$ cat config.mk
export PLATFORM = asap7
export DESIGN_NAME = l2_arbiter
export DESIGN_NICKNAME = d
export VERILOG_FILES = /design/src/rtl/l2_arbiter.sv
export SDC_FILE = /design/constraint.sdc
export NUM_CORES = 1
export LEC_CHECK = 0
export BUFFER_PORTS_ARGS = -buffer_cell BUFx4_ASAP7_75t_R
export CORE_AREA = 1.5 1.5 45.8 46
export CORNER = TC
export CTS_CLUSTER_SIZE = 40
export DETAILED_ROUTE_END_ITERATION = 8
export DIE_AREA = 0 0 47.3 47.5
export SLEW_MARGIN = 20
export SYNTH_ARGS = -nofsm -noshare
export SYNTH_HDL_FRONTEND = slang
export SYNTH_SLANG_ARGS = --single-unit
$ cat constraint.sdc
# times in ps, capacitances in fF
create_clock -name clk -period 290 [get_ports clk]
set_input_delay 58 -clock clk [delete_from_list [all_inputs] [get_ports clk]]
set_output_delay 58 -clock clk [all_outputs]
set_load 1 [all_outputs]
$ cat src/rtl/l2_arbiter.sv
// l2_arbiter: two-requester arbiter sharing one downstream cacheline port
// between the L1 I-cache (read-only fills) and the L1 D-cache
// (fills and writebacks).
//
// The arbiter adds one cycle per transaction: requests are arbitrated in
// IDLE and the winner is then served. While a side is being served, its
// request and the downstream response pass straight through
// combinationally. Every transaction ends with one IDLE cycle, so a
// requester always sees its resp drop before it can be granted again.
//
// Build option:
//   L2_ARBITER_RR_EN  When defined, simultaneous requests are resolved
//                     round-robin using a 1-bit pointer. The pointer points
//                     at D after reset. After every grant it moves to the
//                     side that was not granted. When undefined, D always
//                     wins simultaneous requests and there is no pointer.
module l2_arbiter #(
  parameter int LINE_WIDTH = 256,
  parameter int ADDR_WIDTH = 32
) (
  input  logic                  clk,
  input  logic                  rst,

  // I-side (line fills only)
  input  logic                  i_read,
  input  logic [ADDR_WIDTH-1:0] i_address,
  output logic [LINE_WIDTH-1:0] i_rdata,
  output logic                  i_resp,

  // D-side (fills and writebacks)
  input  logic                  d_read,
  input  logic                  d_write,
  input  logic [ADDR_WIDTH-1:0] d_address,
  input  logic [LINE_WIDTH-1:0] d_wdata,
  output logic [LINE_WIDTH-1:0] d_rdata,
  output logic                  d_resp,

  // Shared downstream port
  output logic                  m_read,
  output logic                  m_write,
  output logic [ADDR_WIDTH-1:0] m_address,
  output logic [LINE_WIDTH-1:0] m_wdata,
  input  logic [LINE_WIDTH-1:0] m_rdata,
  input  logic                  m_resp,

  // Current owner, for performance counters
  output logic                  grant_i,
  output logic                  grant_d
);

  typedef enum logic [1:0] {
    IDLE    = 2'd0,
    SERVE_I = 2'd1,
    SERVE_D = 2'd2
  } state_t;

  state_t state_q, state_d;

  logic d_req;
  logic i_req;
  logic pick_d;

`ifdef L2_ARBITER_RR_EN
  // 1: D has priority on the next contested arbitration, 0: I has priority
  logic rr_d_q, rr_d_d;
`endif

  // Arbitration decision for the current IDLE cycle
  always_comb begin
    d_req = d_read | d_write;
    i_req = i_read;
`ifdef L2_ARBITER_RR_EN
    pick_d = d_req & (~i_req | rr_d_q);
`else
    pick_d = d_req;
`endif
  end

  // Next-state logic: arbitrate in IDLE; leave SERVE only on m_resp
  always_comb begin
    state_d = state_q;
    unique case (state_q)
      IDLE: begin
        if (pick_d) begin
          state_d = SERVE_D;
        end else if (i_req) begin
          state_d = SERVE_I;
        end
      end
      SERVE_I: begin
        if (m_resp) begin
          state_d = IDLE;
        end
      end
      SERVE_D: begin
        if (m_resp) begin
          state_d = IDLE;
        end
      end
      default: state_d = IDLE;
    endcase
  end

`ifdef L2_ARBITER_RR_EN
  // Pointer update: after any grant, point at the side that was not granted
  always_comb begin
    rr_d_d = rr_d_q;
    if (state_q == IDLE) begin
      if (pick_d) begin
        rr_d_d = 1'b0;
      end else if (i_req) begin
        rr_d_d = 1'b1;
      end
    end
  end
`endif

  // State register; a reset abandons any in-flight downstream transaction
  always_ff @(posedge clk) begin
    if (rst) begin
      state_q <= IDLE;
`ifdef L2_ARBITER_RR_EN
      rr_d_q  <= 1'b1;
`endif
    end else begin
      state_q <= state_d;
`ifdef L2_ARBITER_RR_EN
      rr_d_q  <= rr_d_d;
`endif
    end
  end

  // Output routing: the served side drives the downstream port and receives
  // its data and strobe. The side that is not served sees all zeros.
  // A D request with both read and write set is issued as a write.
  // The resp strobes are masked during a reset cycle, so a downstream
  // response that lands while reset is asserted is dropped.
  always_comb begin
    m_read    = 1'b0;
    m_write   = 1'b0;
    m_address = '0;
    m_wdata   = '0;
    i_rdata   = '0;
    i_resp    = 1'b0;
    d_rdata   = '0;
    d_resp    = 1'b0;
    grant_i   = 1'b0;
    grant_d   = 1'b0;
    unique case (state_q)
      SERVE_I: begin
        grant_i   = 1'b1;
        m_read    = i_read;
        m_address = i_address;
        i_rdata   = m_rdata;
        i_resp    = m_resp & ~rst;
      end
      SERVE_D: begin
        grant_d   = 1'b1;
        m_write   = d_write;
        m_read    = d_read & ~d_write;
        m_address = d_address;
        m_wdata   = d_wdata;
        d_rdata   = m_rdata;
        d_resp    = m_resp & ~rst;
      end
      default: begin
      end
    endcase
  end

endmodule
==> flow_summary_export.csv, run 1 <==
group,metric,value,unit
worst_setup_path,critPathKind,"register to output port",
detailed_routing,dr_wl_m3,9728,um
final_layout,nFillCells,7815,
floorplanning,die_x,47.30,um
final_layout,top_register,"state_q",
yosys,synth.avg_cell_area,0.1126,um2
detailed_routing,wl_per_cell,8.065,um
global_routing,grt_pass1_wl,26420,um
detailed_routing,dr_total_vias,21170,
final_layout,largestRegisters,"state_q (2)",
sta,worstMarginPinSlew,88.50,ps
placed_design,dp_cells,2721,
global_routing,grt_usage,11.54,%
sta,setup_viol,806,
global_routing,first_global_vias,18300,
sta,finalHoldViolCount,0,
sta,skew,0.8765,ps
detailed_routing,dr_wl_m4,4024,um
yosys,synth-seq-cells,2,
sta,maxSlewHeadroom,72.34,%
final_layout,final_common_cell,"BUFx4",
yosys,syn_nets,1578,
power_and_ir_drop,powerDensity,4740,mW/mm2
worst_setup_path,crit_path_start,"state_q[0]$_SDFFE_PP0P_",
floorplanning,start_util,5.719,%
global_routing,grt.overflow.total,0,
global_routing,grt_util_m4,10.31,%
yosys,yosysSeqAreaShare,0.5201,%
min_path,hold_start,"m_resp",
placed_design,gp_routability_congestion,0.7067,
final_layout,drive_gt1_share,77.13,%
clocking,ctsHoldBuffers,0,
final_layout,final_cell_mix,"BUFx4, AND3x1, BUFx4f, AND3x4, BUFx6f",
sta,timing.fmax,2828,MHz
worst_setup_path,timing.rr.start,"state_q[1]$_SDFFE_PP0P_",
floorplanning,io_pins,1388,
placed_design,placed_cell_area,261.4,um2
detailed_routing,totalWireLength,23070,um
clocking,numCtsBuffers,3,
clocking,cts.sinks,2,
sta,post-route-period-util,121.9,%
flow_run,max-cap-violations,0,
clocking,cts_buffer_depth,2,
power_and_ir_drop,leakage,435.0,nW
detailed_routing,postRouteAntennaNets,0,
sta,fin_crit,353.6,ps
detailed_routing,via_per_inst,7.400,
yosys,synthSimpleGateAreaFrac,79.44,%
final_layout,area_delta_synth_final,176.9,%
sta,grt_setup_unrepaired,"yes",
sta,fin_setup_tns,-34050,ps
clocking,cts.clk_slew.worst_paths,7,ps
final_layout,final_cells,2860,
global_routing,grt_use_m3,21.25,%
placed_design,dp_hpwl,20540,um
global_routing,grt_max_degree,53,
floorplanning,rows,164,
min_path,hold_path_class,"input port to register",
yosys,yosysUniqueCellTypes,21,
worst_setup_path,crit_fanout,8,
placed_design,io_buffers,1387,
yosys,synth_xor_area_share,0,%
clocking,htree_num_levels,1,
yosys,syn_inst,996,
global_routing,use_m2,18.38,%
detailed_routing,firstDrtPassIters,4,
final_layout,largest_register_ffs,2,
power_and_ir_drop,ir_worst_vdd,2012,uV
sta,hold_ws,69.52,ps
yosys,synth_comb_area_leader,"simple AND/OR/NAND/NOR gates",
yosys,netlist_area,112.1,um2
clocking,cts_tree,"built",
global_routing,grt-busiest-layer,"M3",
yosys,synth_compound_area_share,4.330,%
sta,finalWorstSetupSlack,-63.58,ps
yosys,yosys_warnings,1,
floorplanning,die_h,47.50,um
worst_setup_path,required,232,ps
floorplanning,die_area,0.002247,mm2
detailed_routing,initialDrtViolationCount,369,
status,violations,"negative setup slack",
detailed_routing,drt-m2-wl,6691,um
detailed_routing,drc,0,
clocking,cts_root_buffer,"BUFx16f",
worst_setup_path,arrival,296,ps
worst_setup_path,crit_path_start_kind,"register",
final_layout,stdcell_area,310.5,um2
clocking,clk_latency,35,ps
final_layout,diodes,0,
sta,maxSlewViolCount,0,
floorplanning,core_area,0.001961,mm2
yosys,synthAdderAreaFrac,0,%
worst_setup_path,critPathCaptureType,"output port",
status,run_status,"finished with violations",
final_layout,finalNetCount,3033,
==> path summary, 6_finish.rpt <==
kind                            slack [ps]                 endpoint  cells after the start
worst max-delay path                   -64            m_address[23]                      7
worst min-delay path                    70  state_q[1]$_SDFFE_PP0P_                      3
worst max register to register         0.2  state_q[1]$_SDFFE_PP0P_                      8
worst min register to register         175  state_q[1]$_SDFFE_PP0P_                      3
==> report_power, final <==
group          switching [mW]  internal (mW)  total [mW]  leakage (nW)
clock                  0.0126         0.0710      0.0836          1.53
combinational           0.543          0.834        1.38           433
sequential           0.000612        0.00930     0.00991         0.660
total                   0.557          0.915        1.47           435
==> worst max-delay path, stage by stage, from the launching register on <==
cell	delay, ps
DFFHQNx3	77
BUFx6f	29
INVx8	11
BUFx6f	19
AND2x6	29
BUFx12f	24
AO22x2	22
BUFx4	31
==> through the flow <==
step	power, mW	setup slack [ps]	util, %
2_1_floorplan	0.4275	46.76	-
5_1_grt	1.523	-70.71	15.84
3_3_place_gp	1.114	-49.99	13.33
4_1_cts	1.407	-57.91	15.05
3_5_place_dp	1.113	-52.08	13.33
6_report	1.472	-63.58	15.84
==> layout make-up <==
class	instances	area [um2]	area share [%]
tap	411	11.98	3.860
sequential	2	0.6415	0.2066
clock buffer	3	0.9623	0.3099
multi-input combinational	812	97.50	31.40
timing repair buffer	1624	198.4	63.90
timing repair inverter	3	0.5249	0.1690
inverter	5	0.4957	0.1596
==> per-layer routing <==
layer,share of wire (%),up-vias
M1,-,6557
M2,29,11110
M3,42,2605
M4,17,892
M5,11,2
M6,0,2
M7,0,-
==> synthesized netlist by cell type <==
master	count	area share, %
AND3x1	581	45
OA211x2	1	0.10
BUFx12f	14	3.3
BUFx4f	8	0.83
DFFHQNx1	2	0.52
AO22x2	29	3.8
AO32x1	1	0.10
BUFx2	115	7.5
AND3x4	178	32
BUFx6f	15	2.0
AO22x1	3	0.35
NOR2x1	1	0.078
AND2x2	1	0.078
OR3x1	1	0.078
INVx3	1	0.065
INVx1	4	0.16
NAND2x1	1	0.078
AND3x2	12	1.1
BUFx3	25	2.0
AND2x4	1	0.13
AND4x1	2	0.18
==> cell families after synthesis <==
| logic type | count (synthesis) |
|---|---|
| DFF | 2 |
| buffers and inverters | 182 |
| and+or+nand+nor | 778 |
| AOI/OAI and AO/OA | 34 |
==> what timing repair did <==
item	CTS	global route
pin swaps	40	33
endpoints found under the setup margin	805	806
setup buffers	32	28
cloned	62	23
gates resized for setup	610	307
Power figures use the tool's default switching activity.
==> run 2, diff against run 1 <==
Settings changed: CTS_BUF_LIST from default to BUFx4_ASAP7_75t_R, SLEW_MARGIN 20 to default.
==> flow_summary_export.csv, run 2 (synthesis gave the netlist of run 1 again) <==
group,metric,value,unit
final_layout,drive_gt1_share,76.69,%
status,violations,"negative setup slack",
final_layout,final_cell_mix,"BUFx4, AND3x1, AND3x4, BUFx6f, BUFx4f",
worst_setup_path,ff2ff_path_depth,7,
global_routing,grt.overflow.total,0,
floorplanning,io_pins,1388,
final_layout,stdcell_area,302.1,um2
final_layout,final_common_cell,"BUFx4",
final_layout,area_delta_synth_final,169.4,%
detailed_routing,firstDrtPassIters,4,
global_routing,grt_usage,11.52,%
worst_setup_path,critPathCaptureType,"output port",
sta,maxSlewHeadroom,66.56,%
floorplanning,die_area,0.002247,mm2
clocking,numCtsBuffers,3,
detailed_routing,drc,0,
min_path,min_path_cells,3,
final_layout,final_cells,2852,
placed_design,dp_slack,-52.08,ps
sta,skew,1.116,ps
status,run_status,"finished with violations",
final_layout,diodes,0,
worst_setup_path,crit_fanout,5,
floorplanning,core_area,0.001961,mm2
sta,fin_crit,359.7,ps
sta,timing.fmax,2780,MHz
final_layout,largestRegisters,"state_q (2)",
final_layout,top_register,"state_q",
detailed_routing,via_per_inst,7.352,
sta,worstMarginPinSlew,107.0,ps
final_layout,finalNetCount,3025,
power_and_ir_drop,leakage,415.3,nW
floorplanning,start_util,5.719,%
clocking,ctsHoldBuffers,0,
sta,post-route-period-util,124.0,%
clocking,cts.sinks,2,
detailed_routing,totalWireLength,22990,um
clocking,cts_tree,"built",
power_and_ir_drop,ir_worst_vdd,889.2,uV
sta,finalWorstSetupSlack,-69.73,ps
worst_setup_path,arrival,302,ps
min_path,hold_path_class,"input port to register",
clocking,cts.clk_slew.worst_paths,10,ps
floorplanning,die_x,47.30,um
placed_design,dp_cells,2721,
worst_setup_path,crit_path_start_kind,"register",
sta,maxSlewViolCount,0,
detailed_routing,wl_per_cell,8.062,um
clocking,htree_num_levels,1,
final_layout,largest_register_ffs,2,
sta,grt_setup_unrepaired,"yes",
global_routing,grt_max_degree,53,
placed_design,dp_hpwl,20540,um
clocking,cts_buffer_depth,2,
sta,setup_viol,806,
final_layout,nFillCells,7863,
worst_setup_path,required,232,ps
final_layout,final_core_util,15.41,%
detailed_routing,dr_total_vias,20970,
clocking,cts_root_buffer,"BUFx4",
floorplanning,die_h,47.50,um
placed_design,io_buffers,1387,
worst_setup_path,critPathKind,"register to output port",
floorplanning,rows,164,
flow_run,max-cap-violations,0,
detailed_routing,initialDrtViolationCount,307,
placed_design,gp_routability_congestion,0.7067,
global_routing,grt_pass1_wl,26380,um
sta,finalHoldViolCount,0,
detailed_routing,postRouteAntennaNets,0,
placed_design,placed_cell_area,261.4,um2
global_routing,first_global_vias,18260,
power_and_ir_drop,powerDensity,4585,mW/mm2
clocking,clk_latency,45,ps
-- run 2: critical path, cell delays in order, from the launching register on --
cell and delay, ps:
DFFHQNx3 69, BUFx3 25, BUFx6f 17, BUFx16f 20, BUFx12f 31, BUFx6f 19, BUFx12f 17, AND3x1 15
BUFx4 26
-- run 2: area by class of cell --
class | count | area (um2) | area share [%]
sequential | 2 | 0.6415 | 0.2124
tap | 411 | 11.98 | 3.967
inverter | 5 | 0.4666 | 0.1544
timing repair inverter | 2 | 0.4082 | 0.1351
clock buffer | 3 | 0.3062 | 0.1014
timing repair buffer | 1614 | 191.9 | 63.51
multi-input combinational | 815 | 96.42 | 31.92
-- run 2: per-layer routing --
metal / global-route usage, % / routed length (um) / share of wire, %
M7: 0 / 0 / 0
M6: 0 / 0 / 0
M5: 7.433 / 2644 / 11
M4: 10.62 / 4104 / 18
M3: 21.24 / 9658 / 42
M2: 18.07 / 6583 / 29
-- run 2: report_power, final --
| part | internal (mW) | total (mW) | switching (mW) |
|---|---|---|---|
| Sequential | 0.00925 | 0.00966 | 0.000414 |
| Combinational | 0.816 | 1.35 | 0.535 |
| Clock | 0.0183 | 0.0250 | 0.00668 |
-- run 2: timing repair --
item                                    CTS  global route
setup buffers                            30            24
cloned                                   62            14
pin swaps                                28            15
gates resized for setup                 563           128
endpoints found under the setup margin  806           806
-- run 2: final timing paths --
kind                                              start  slack (ps)                       to
worst min-delay path                             m_resp          56  state_q[1]$_SDFFE_PP0P_
worst max register to register  state_q[1]$_SDFFE_PP0P_          20  state_q[1]$_SDFFE_PP0P_
worst max-delay path            state_q[1]$_SDFFE_PP0P_         -70             i_rdata[141]
worst min register to register  state_q[1]$_SDFFE_PP0P_         178  state_q[0]$_SDFFE_PP0P_
-- run 2: metrics by stage --
| stage | hold slack [ps] | TNS [ps] | power [mW] |
|---|---|---|---|
| global placement | 109.4 | -8324 | 1.114 |
| floorplan | 67.39 | 0 | 0.4275 |
| global route | 58.75 | -52399 | 1.435 |
| CTS | 56.39 | -42074 | 1.345 |
| finish | 55.63 | -43462 | 1.385 |
| detailed placement | 107.9 | -8816 | 1.113 |
==> run 3, diff against run 2 <==
Settings changed: SKIP_LAST_GASP from default to 1, SLEW_MARGIN from default to 20.
==> flow_summary_export.csv, run 3 (synthesis gave the netlist of run 1 again) <==
group,metric,value,unit
placed_design,gp_routability_congestion,0.7067,
sta,worstMarginPinSlew,102.6,ps
sta,setup_viol,806,
final_layout,drive_gt1_share,76.67,%
min_path,hold_path_class,"input port to register",
worst_setup_path,critPathKind,"register to output port",
detailed_routing,dr_wl_m3,9642,um
worst_setup_path,critPathCaptureType,"output port",
detailed_routing,dr_wl_m4,4139,um
global_routing,grt_usage,11.51,%
final_layout,area_delta_synth_final,168.5,%
floorplanning,io_pins,1388,
sta,timing.fmax,2780,MHz
worst_setup_path,arrival,302,ps
detailed_routing,drc,0,
detailed_routing,via_per_inst,7.353,
global_routing,first_global_vias,18240,
detailed_routing,dr_total_vias,20860,
detailed_routing,drt-m2-wl,6498,um
sta,fin_setup_tns,-41522,ps
clocking,cts_buffer_depth,2,
sta,finalWorstSetupSlack,-69.68,ps
worst_setup_path,crit_fanout,6,
clocking,cts_root_buffer,"BUFx4",
final_layout,final_common_cell,"BUFx4",
detailed_routing,postRouteAntennaNets,0,
sta,maxSlewViolCount,0,
clocking,numCtsBuffers,3,
floorplanning,start_util,5.719,%
floorplanning,die_x,47.30,um
floorplanning,rows,164,
floorplanning,die_h,47.50,um
final_layout,top_register,"state_q",
sta,hold_ws,57.20,ps
detailed_routing,firstDrtPassIters,4,
final_layout,largest_register_ffs,2,
power_and_ir_drop,ir_worst_vdd,873.3,uV
clocking,htree_num_levels,1,
detailed_routing,initialDrtViolationCount,356,
clocking,cts.clk_slew.worst_paths,10,ps
clocking,clk_latency,45,ps
power_and_ir_drop,leakage,414.3,nW
detailed_routing,wl_per_cell,8.074,um
placed_design,dp_hpwl,20540,um
clocking,cts.sinks,2,
sta,finalHoldViolCount,0,
global_routing,grt_pass1_wl,26350,um
final_layout,largestRegisters,"state_q (2)",
worst_setup_path,crit_path_start_kind,"register",
global_routing,grt_max_degree,53,
final_layout,final_cell_mix,"BUFx4, AND3x1, AND3x4, BUFx6f, BUFx4f",
placed_design,io_buffers,1387,
flow_run,max-cap-violations,0,
final_layout,finalNetCount,3010,
sta,post-route-period-util,124.0,%
status,run_status,"finished with violations",
floorplanning,core_area,0.001961,mm2
status,violations,"negative setup slack",
sta,fin_crit,359.7,ps
power_and_ir_drop,powerDensity,4556,mW/mm2
sta,skew,1.104,ps
clocking,ctsHoldBuffers,0,
sta,maxSlewHeadroom,67.95,%
sta,grt_setup_unrepaired,"yes",
worst_setup_path,required,232,ps
final_layout,diodes,0,
clocking,cts_tree,"built",
global_routing,grt.overflow.total,0,
detailed_routing,totalWireLength,22910,um
floorplanning,die_area,0.002247,mm2
-- run 3: cell count changes in the layout (fill, tap and decap cells not counted), moves of 2 or more --
cell | before | now
AND3x1 | 559 | 557
BUFx4 | 1167 | 1156
BUFx3 | 40 | 34
AND3x4 | 194 | 199
BUFx8 | 3 | 6
AND3x2 | 18 | 15
BUFx4f | 143 | 147
-- run 3: layout make-up --
class	count	area (um2)
inverters	5	0.4520
repair inverters	2	0.4082
clock buffers	3	0.3062
well taps	411	11.98
flip-flops and latches	2	0.6415
multi-input cells	812	96.56
fillers	7822	1660
repair buffers	1602	190.7
-- run 3: layer usage --
layer | global-route usage (%) | vias to the layer above | part of all wire, %
M7 | 0 | - | 0
M6 | 0 | 2 | 0
M5 | 7.340 | 12 | 11
M4 | 10.59 | 904 | 18
M3 | 21.29 | 2527 | 42
M2 | 18.08 | 10910 | 28
M1 | - | 6511 | -
-- run 3: report_power, final --
group	internal, mW	leakage (nW)	total (mW)	switching, mW
Combinational	0.805	413	1.34	0.531
Sequential	0.00924	0.660	0.00973	0.000495
Clock	0.0183	0.358	0.0250	0.00665
Total	0.833	414	1.37	0.538
-- run 3: timing repair --
item / 4_1_cts / 5_1_grt
resized for setup: 494 / 226
endpoints found under the hold margin: 0 / 0
setup endpoints to repair: 806 / 806
gates cloned: 62 / 14
pin swaps: 13 / 24
setup buffers: 30 / 15
-- run 3: per-stage QoR --
stage	total power, mW	instance area, um2	worst slack, ps	instances	util (%)
floorplan	0.4275	112.1	46.76	996	-
global placement	1.114	261.4	-49.99	2721	13.33
detailed placement	1.113	261.4	-52.08	2721	13.33
CTS	1.332	291.2	-66.74	2816	14.85
global route	1.421	301.0	-82.46	2837	15.35
finish	1.372	301.0	-69.68	2837	15.35
-- run 3: path summary, 6_finish.rpt --
check | cells past startpoint | end | startpoint | slack, ps
hold reg to reg | 4 | state_q[0]$_SDFFE_PP0P_ | state_q[1]$_SDFFE_PP0P_ | 179
setup reg to reg | 6 | state_q[1]$_SDFFE_PP0P_ | state_q[1]$_SDFFE_PP0P_ | 12
hold / removal | 3 | state_q[1]$_SDFFE_PP0P_ | m_resp | 57
setup / recovery | 9 | m_wdata[60] | state_q[1]$_SDFFE_PP0P_ | -70
-- run 3: worst max-delay path, cell delays in order, from the launching register on --
cell and delay, ps:
DFFHQNx3 71, BUFx6f 25, BUFx12f 23, INVx13 13, BUFx3 22, BUFx12f 19, BUFx6f 17, BUFx12f 15
AND3x1 22, BUFx4 24
